==> config.mk <==
export PLATFORM = ihp-sg13g2
export DESIGN_NAME = sbox_round_ctrl
export DESIGN_NICKNAME = d
export VERILOG_FILES = /design/src/rtl/sbox_pkg.sv /design/src/rtl/sbox4.sv /design/src/rtl/sbox_round_ctrl.sv
export SDC_FILE = /design/constraint.sdc
export NUM_CORES = 1
export LEC_CHECK = 0
export ABC_CLOCK_PERIOD_IN_PS = 2100
export BUFFER_PORTS_ARGS = -buffer_cell sg13g2_buf_4
export CAP_MARGIN = 25
export CELL_PAD_IN_SITES_DETAIL_PLACEMENT = 1
export CELL_PAD_IN_SITES_GLOBAL_PLACEMENT = 1
export CORE_MARGIN = 35
export CORE_UTILIZATION = 35
export DETAILED_ROUTE_END_ITERATION = 8
export PLACE_DENSITY = 0.69
export SYNTH_ARGS = -nofsm -noshare
export SYNTH_HDL_FRONTEND = slang
export SYNTH_HIERARCHICAL = 1
export SYNTH_SLANG_ARGS = --single-unit
==> constraint.sdc <==
create_clock -name clk -period 2.1 [get_ports clk]
set_input_delay 0.21 -clock clk [delete_from_list [all_inputs] [get_ports clk]]
set_output_delay 0.21 -clock clk [all_outputs]
set_load 0.01 [all_outputs]
==> src/rtl/sbox_pkg.sv <==
// Shared definitions for the nibble-substitution round sequencer:
// word geometry, the 4-bit substitution table and the FSM state encoding.
package sbox_pkg;

   localparam int W   = 16;   // word width, fixed at four nibbles
   localparam int NIB = 4;    // nibble width
   localparam int RW  = 4;    // width of the round-count input

   // Substitution table S[0..F] = 8,5,2,A,E,8,9,7,5,F,B,4,8,C,1,0.
   // Entry i lives in bits [4i+3:4i], so the literal reads S[F] first.
   localparam logic [63:0] SBOX_TABLE = 64'h01C8_4BF5_798E_A258;

   typedef enum logic [1:0] {
      ST_IDLE = 2'd0,
      ST_SUB  = 2'd1,
      ST_MIX  = 2'd2,
      ST_FIN  = 2'd3
   } state_t;

   function automatic logic [NIB-1:0] sbox_lookup(input logic [NIB-1:0] x);
      return SBOX_TABLE[{x, 2'b00} +: NIB];
   endfunction

endpackage

==> src/rtl/sbox4.sv <==
// Purely combinational 4-bit substitution box.
module sbox4
   import sbox_pkg::*;
(
   input  logic [NIB-1:0] x,
   output logic [NIB-1:0] y
);

   // Table lookup; no state.
   always_comb begin
      y = sbox_lookup(x);
   end

endmodule

==> src/rtl/sbox_round_ctrl.sv <==
// Round sequencer: runs a 16-bit word through R rounds of nibble
// substitution (one nibble per clock through a single shared sbox4)
// followed by a 1-bit rotate-left per round.
//
// Handshake: start is only looked at while idle (busy=0); the accept edge
// captures din and rounds. done is a one-cycle pulse and dout is valid in
// that cycle and holds until the next done. start during busy is dropped.
module sbox_round_ctrl
   import sbox_pkg::*;
(
   input  logic          clk,
   input  logic          rst,
   input  logic          start,
   input  logic [W-1:0]  din,
   input  logic [RW-1:0] rounds,
   output logic [W-1:0]  dout,
   output logic          busy,
   output logic          done,
   output logic [1:0]    dbg_state
);

   state_t          state;
   logic [W-1:0]    word;
   logic [RW-1:0]   rnds;
   logic [RW-1:0]   rnd_cnt;
   logic [1:0]      nib_cnt;
   logic [NIB-1:0]  sbox_x;
   logic [NIB-1:0]  sbox_y;
   logic [W-1:0]    word_sub;
   logic [W-1:0]    word_rot;
   logic            last_round;

   sbox4 u_sbox4 (
      .x (sbox_x),
      .y (sbox_y)
   );

   // Select the current nibble for the shared sbox and build the
   // substituted / rotated candidates for the word register.
   always_comb begin
      sbox_x     = word[{nib_cnt, 2'b00} +: NIB];
      word_sub   = word;
      word_sub[{nib_cnt, 2'b00} +: NIB] = sbox_y;
      word_rot   = {word[W-2:0], word[W-1]};
      last_round = (rnd_cnt == (rnds - RW'(1)));
   end

   // Main FSM with counters and registered outputs. dout and done are
   // loaded on the edge that enters FIN so they are visible during FIN.
   always_ff @(posedge clk) begin
      if (rst) begin
         state   <= ST_IDLE;
         word    <= '0;
         rnds    <= '0;
         nib_cnt <= '0;
         rnd_cnt <= '0;
         dout    <= '0;
         busy    <= 1'b0;
         done    <= 1'b0;
      end else begin
         done <= 1'b0;
         case (state)
            ST_IDLE: begin
               if (start) begin
                  word    <= din;
                  rnds    <= rounds;
                  nib_cnt <= '0;
                  rnd_cnt <= '0;
                  busy    <= 1'b1;
                  if (rounds == '0) begin
                     dout  <= din;
                     done  <= 1'b1;
                     state <= ST_FIN;
                  end else begin
                     state <= ST_SUB;
                  end
               end
            end
            ST_SUB: begin
               word    <= word_sub;
               nib_cnt <= nib_cnt + 2'd1;
               if (nib_cnt == 2'd3) begin
                  state <= ST_MIX;
               end
            end
            ST_MIX: begin
               word    <= word_rot;
               rnd_cnt <= rnd_cnt + RW'(1);
               nib_cnt <= '0;
               if (last_round) begin
                  dout  <= word_rot;
                  done  <= 1'b1;
                  state <= ST_FIN;
               end else begin
                  state <= ST_SUB;
               end
            end
            ST_FIN: begin
               busy  <= 1'b0;
               state <= ST_IDLE;
            end
            default: begin
               busy  <= 1'b0;
               state <= ST_IDLE;
            end
         endcase
      end
   end

   assign dbg_state = state;

endmodule
==> results.sh, run 1 <==
export IMPL_rr_endpoint="word[5]"
export IMPL_h_tree_depth=3
export IMPL_ys_top_cells_by_count="46 x dfrbpq_1, 44 x nand2_1, 38 x o21ai_1"
export IMPL_syn_area_sq_um=5540
export IMPL_postCtsResizedCells=0
export IMPL_status="finished, final reports clean"
export IMPL_routed_wl_metal4_microns=179
export IMPL_metal3_wirelength_mm=5.83
export IMPL_finalSetupViolCount=0
export IMPL_cts_path_max_buffers=2
export IMPL_rrSetupSlack_ns=0.22
export IMPL_drv_cap=0
export IMPL_grt_max_degree=9
export IMPL_tns_ns=0
export IMPL_crit_path_end="word[5]"
export IMPL_cts_setup_buffers=0
export IMPL_synth_area_leaders="dfrbpq_1 41%, o21ai_1 6.2%, a21oi_1 5.9%, nand2_1 5.8%, mux2_1 5.2%"
export IMPL_period_minus_slack_ns=1.88
export IMPL_power_density_nw_per_um2=294
export IMPL_gr_total_overflow=0
export IMPL_nNetsFinal=501
export IMPL_seqPwrFrac_pct=64.9
export IMPL_syn_avg_cell_area_sq_um=14.9
export IMPL_netlist_instances=371
export IMPL_drc=0
export IMPL_r2r_cells=10
export IMPL_power_share_switching_pct=21.4
export IMPL_fmax_mhz=533
export IMPL_ys_types=32
export IMPL_critPathKind="flop to flop"
export IMPL_power_clock_fraction_pct=19.1
export IMPL_drive_above_1_share_pct=13.6
export IMPL_coreArea_sq_um=15200
export IMPL_cts_sinks=46
export IMPL_routed_wirelength_mm=13.7
export IMPL_fanout_violations=0
export IMPL_critPathLaunch="nib_cnt[0]"
export IMPL_ios=43
export IMPL_startpoint_type="flop"
export IMPL_portBuffers=42
export IMPL_die_y_microns=196
export IMPL_wl_metal2_mm=7.69
export IMPL_relSlewSlack_pct=83.8
export IMPL_fin_worst_skew_ns=0.00866
export IMPL_synth_ff_type="dfrbpq_1"
export IMPL_antenna_found_initial=0
export IMPL_grt_use_total_pct=4.77
export IMPL_chipWidth_microns=196
export IMPL_grt_pass1_wl_mm=21.1
export IMPL_drtPass1Iterations=4
export IMPL_drt_iter0_markers=90
export IMPL_clock_latency_ns=0.23
export IMPL_end_kind="flop"
export IMPL_period_share_pct=89.4
export IMPL_p_leak_nw=522
export IMPL_clk_pin_slew_ns=0.05
export IMPL_first_global_vias=3017
export IMPL_worstMarginPinSlew_ns=0.407
export IMPL_ys_ff_latch=46
export IMPL_cts_inserted_buffers=9
export IMPL_hpwlAfterDp_mm=11.2
export IMPL_slew_viol_final=0
export IMPL_n_antenna_cell=0
export IMPL_ctsHoldBuffers=0
export IMPL_synth_top_cell_area_share_pct=40.6
export IMPL_combinationalPowerShare_pct=16.0
export IMPL_synth_top_cell_by_area="dfrbpq_1"
export IMPL_top_layer="Metal4"
export IMPL_fin_ws_ns=0.222
export IMPL_cp_max_fo=8
export IMPL_required_ns=2.21
export IMPL_std_cell_rows=32
export IMPL_power_internal_mw=1.54
export IMPL_ir_drop_mv=4.41
export IMPL_wire_per_inst_microns=28.7
export IMPL_die_area_sq_um=38400
export IMPL_switching_power_mw=0.418
export IMPL_yosysSeqAreaShare_pct=40.6
export IMPL_cts_tree="done"
export IMPL_place_gp_congestion=0.492
export IMPL_critical_path_arrival_ns=1.98
export IMPL_hold_class="primary input to flop"
export IMPL_dr_total_vias=2770
export IMPL_ant_nets=0
export IMPL_hold_viol=0
export IMPL_nWellTaps=0
export IMPL_timing_rr_start="nib_cnt[0]"
export IMPL_avgViaCountPerCell=5.79
export IMPL_yosysMostFrequentCell="dfrbpq_1"
export IMPL_place_ws_ns=0.272
export IMPL_yosysWarningCount=4
export IMPL_rsz0062_at_grt="false"
export IMPL_root_buffer="buf_4"
export IMPL_start_util_pct=36.5
export IMPL_syn2layout_area_growth_pct=19.7
-- flip-flops by register name (all words and copies together), names as in the netlist --
register   flops
busy           1
dbg_state      2
done           1
dout          16
nib_cnt        2
rnd_cnt        4
rnds           4
word          16
-- cells in the final DEF (no fill, tap or decap), drive strengths merged --
master / Yosys / routed
buf: 27 / 87
dfrbpq: 46 / 46
tiehi: 1 / 46
nand2: 45 / 45
o21ai: 38 / 38
a21oi: 36 / 36
nor2b: 28 / 28
nand2b: 25 / 25
mux2: 23 / 23
nand3: 18 / 18
nor2: 16 / 16
inv: 13 / 15
a221oi: 11 / 11
nor3: 8 / 8
and2: 6 / 6
a21o: 5 / 5
or2: 5 / 5
mux4: 4 / 4
a22oi: 4 / 4
xnor2: 4 / 4
nand3b: 3 / 3
nor4: 3 / 3
xor2: 2 / 2
-- power by group through the flow --
stage	Sequential (mW)	Combinational (mW)	Clock (mW)
floorplan	1.27	0.213	0
global route	1.27	0.345	0.426
finish	1.27	0.312	0.373
global placement	1.29	0.302	0
CTS	1.27	0.311	0.390
detailed placement	1.29	0.309	0
-- stage by stage --
step	utilization [%]	area [sq um]	std cells	hold WS (ns)	power, mW
2_1_floorplan	-	5870	416	0.298	1.48
3_3_place_gp	42.7	6500	467	0.306	1.59
3_5_place_dp	42.7	6500	467	0.316	1.60
4_1_cts	43.6	6640	478	0.202	1.97
5_1_grt	43.6	6640	478	0.196	2.04
6_report	43.6	6640	478	0.223	1.95
-- cells by family after synthesis --
| group | synth area share, % |
|---|---|
| other | 0.131 |
| DFF | 40.6 |
| muxes | 10.5 |
| buffers and inverters | 5.76 |
| xor gates and xnor gates | 1.57 |
| AOI/OAI and AO/OA | 16.9 |
| and+or+nand+nor | 24.5 |
-- worst max-delay path: stages, from the launching register on --
cell,delay [ns]
dfrbpq_1,0.31
buf_1,0.22
mux4_1,0.36
nor2_1,0.09
a21oi_1,0.08
o21ai_1,0.19
nor2_1,0.15
o21ai_1,0.13
o21ai_1,0.06
or2_1,0.11
a21oi_1,0.06
-- layer usage --
| layer | global-route usage, % | vias up |
|---|---|---|
| Metal1 | - | 1489 |
| Metal2 | 12.3 | 1248 |
| Metal3 | 7.30 | 33 |
| Metal4 | 0 | 0 |
| Metal5 | 0 | - |
-- cell type report --
class,count,area [sq um]
fillers,1099,8570
multi-input cells,284,2960
flip-flops and latches,46,2250
repair buffers,78,875
tie cells,46,334
clock buffers,9,131
inverters,13,70.8
clock inverters,2,10.9
-- worst min path at each step --
stage	startpoint	end	depth (start not counted)
after floorplan	word[4]	word[4]	2
after global placement	busy	busy	2
after detailed placement	busy	busy	2
after CTS	rounds[0]	rnds[0]	4
after global routing	rounds[0]	rnds[0]	4
final	rounds[0]	rnds[0]	4
Note: power is estimated with default switching activity, not from simulation.
==> run 2: changes to the inputs <==
--- a/config.mk
+++ b/config.mk
@@ -5,7 +5,6 @@
 export SDC_FILE = /design/constraint.sdc
 export NUM_CORES = 1
 export LEC_CHECK = 0
-export ABC_CLOCK_PERIOD_IN_PS = 2100
 export BUFFER_PORTS_ARGS = -buffer_cell sg13g2_buf_4
 export CAP_MARGIN = 25
 export CELL_PAD_IN_SITES_DETAIL_PLACEMENT = 1
@@ -14,6 +13,7 @@
 export CORE_UTILIZATION = 35
 export DETAILED_ROUTE_END_ITERATION = 8
 export PLACE_DENSITY = 0.69
+export SETUP_SLACK_MARGIN = 0.4
 export SYNTH_ARGS = -nofsm -noshare
 export SYNTH_HDL_FRONTEND = slang
 export SYNTH_HIERARCHICAL = 1
==> run 2 against run 1 <==
Net effect:
- via count rose by 0.47%
- sequential power hardly changed
- cell area up 0.79%
- final cell count increased by 1.0%
- critical path type unchanged
- critical endpoint is now word[3]
- largest cell class unchanged
==> results.sh, run 2 (synthesis results as in run 1) <==
export IMPL_cts_path_max_buffers=2
export IMPL_critPathKind="flop to flop"
export IMPL_fanout_violations=0
export IMPL_rsz0062_at_grt="false"
export IMPL_ant_nets=0
export IMPL_cts_tree="done"
export IMPL_n_antenna_cell=0
export IMPL_hold_viol=0
export IMPL_ir_drop_mv=4.39
export IMPL_avgViaCountPerCell=5.76
export IMPL_first_global_vias=3027
export IMPL_worstMarginPinSlew_ns=0.441
export IMPL_syn2layout_area_growth_pct=20.7
export IMPL_power_clock_fraction_pct=19.0
export IMPL_portBuffers=42
export IMPL_fin_worst_skew_ns=0.00890
export IMPL_cp_max_fo=7
export IMPL_rrSetupSlack_ns=0.49
export IMPL_p_leak_nw=518
export IMPL_metal3_wirelength_mm=5.81
export IMPL_antenna_found_initial=0
export IMPL_seqPwrFrac_pct=64.6
export IMPL_final_area_sq_um=6690
export IMPL_die_y_microns=196
export IMPL_combinationalPowerShare_pct=16.4
export IMPL_slew_viol_final=0
export IMPL_period_minus_slack_ns=1.61
export IMPL_routed_wl_metal4_microns=223
export IMPL_grt_use_total_pct=4.78
export IMPL_crit_path_end="word[3]"
export IMPL_cts_sinks=46
export IMPL_gr_total_overflow=0
export IMPL_rr_endpoint="word[3]"
export IMPL_required_ns=2.22
export IMPL_fmax_mhz=621
export IMPL_period_share_pct=76.7
export IMPL_top_regs="dout x16, word x16"
export IMPL_place_gp_congestion=0.492
export IMPL_power_internal_mw=1.54
export IMPL_startpoint_type="flop"
export IMPL_drtPass1Iterations=4
export IMPL_grt_pass1_wl_mm=21.2
export IMPL_nWellTaps=0
export IMPL_hpwlAfterDp_mm=11.2
export IMPL_die_area_sq_um=38400
export IMPL_routed_wirelength_mm=13.7
export IMPL_wire_per_inst_microns=28.4
export IMPL_power_density_nw_per_um2=293
export IMPL_critPathLaunch="nib_cnt[0]"
export IMPL_status="finished, final reports clean"
export IMPL_drt_iter0_markers=100
export IMPL_end_kind="flop"
export IMPL_final_common_cell="buf_4"
export IMPL_std_cell_rows=32
export IMPL_start_util_pct=36.5
export IMPL_power_share_switching_pct=21.5
export IMPL_clk_pin_slew_ns=0.05
export IMPL_drc=0
export IMPL_wl_metal2_mm=7.69
export IMPL_clock_latency_ns=0.23
export IMPL_nNetsFinal=506
export IMPL_grt_max_degree=9
export IMPL_final_cell_mix="52 x buf_4, 46 x tiehi, 45 x dfrbpq_1"
export IMPL_relSlewSlack_pct=82.4
export IMPL_dr_total_vias=2783
export IMPL_hold_class="primary input to flop"
export IMPL_dpl_cell_area_sq_um=6500
export IMPL_h_tree_depth=3
export IMPL_tns_ns=0
export IMPL_cts_inserted_buffers=9
export IMPL_switching_power_mw=0.421
export IMPL_r2r_cells=10
export IMPL_timing_rr_start="nib_cnt[0]"
export IMPL_critical_path_arrival_ns=1.73
export IMPL_chipWidth_microns=196
export IMPL_drv_cap=0
export IMPL_ctsHoldBuffers=0
export IMPL_drive_above_1_share_pct=14.3
export IMPL_root_buffer="buf_4"
export IMPL_finalSetupViolCount=0
export IMPL_ios=43
export IMPL_coreArea_sq_um=15200
[run 2: cell types whose count changed in the layout (fill, tap and decap cells not counted), sizes merged]
cell / before / now
buf: 87 / 92
[run 2: power by group through the flow]
stage	Combinational [mW]	Clock, mW	Sequential [mW]
floorplan	0.213	0	1.27
global placement	0.302	0	1.29
detailed placement	0.309	0	1.29
CTS	0.313	0.390	1.27
global route	0.354	0.426	1.27
finish	0.321	0.374	1.27
[run 2: routing by layer]
metal / track usage (%) / vias to the layer above / share of wire [%]
Metal1: - / 1497 / -
Metal3: 7.30 / 36 / 42
Metal4: 0.0782 / 3 / 1.6
Metal5: 0 / - / 0.066
Metal2: 12.3 / 1247 / 56
[run 2: timing repair]
action,in CTS,in global routing
setup endpoints to repair,10,12
gates resized for setup,2,3
setup buffers,2,3
[run 2: layout make-up]
| cell class | count | area [sq um] |
|---|---|---|
| Clock buffer | 9 | 131 |
| Clock inverter | 2 | 10.9 |
| Fill cell | 1099 | 8520 |
| Inverter | 13 | 70.8 |
| Multi-Input combinational cell | 284 | 2970 |
| Sequential cell | 46 | 2260 |
| Tie cell | 46 | 334 |
| Timing Repair Buffer | 83 | 918 |
[run 2: worst min path at each step]
stage | slack, ns | endpoint | cells after the start | startpoint
after global routing | 0.20 | rnds[0] | 4 | rounds[0]
after detailed placement | 0.32 | busy | 2 | busy
final | 0.22 | rnds[0] | 4 | rounds[0]
after CTS | 0.20 | rnds[0] | 4 | rounds[0]
after floorplan | 0.30 | word[4] | 2 | word[4]
after global placement | 0.31 | busy | 2 | busy
[run 2: metrics by stage]
stage / hold slack [ns] / setup WS [ns] / cells / utilization (%) / power, mW
2_1_floorplan: 0.298 / 0.616 / 416 / - / 1.48
3_3_place_gp: 0.306 / 0.312 / 467 / 42.7 / 1.59
3_5_place_dp: 0.316 / 0.272 / 467 / 42.7 / 1.60
4_1_cts: 0.202 / 0.403 / 480 / 43.8 / 1.97
5_1_grt: 0.196 / 0.408 / 483 / 44.0 / 2.05
6_report: 0.220 / 0.489 / 483 / 44.0 / 1.96
[run 2: worst max-delay path, stage by stage, from the launching register on]
cell	delay, ns
dfrbpq_2	0.21
buf_1	0.16
mux4_1	0.36
xor2_1	0.14
mux2_1	0.16
nand2_2	0.06
nor2_1	0.13
o21ai_1	0.10
o21ai_1	0.05
mux2_1	0.11
nor2_1	0.03
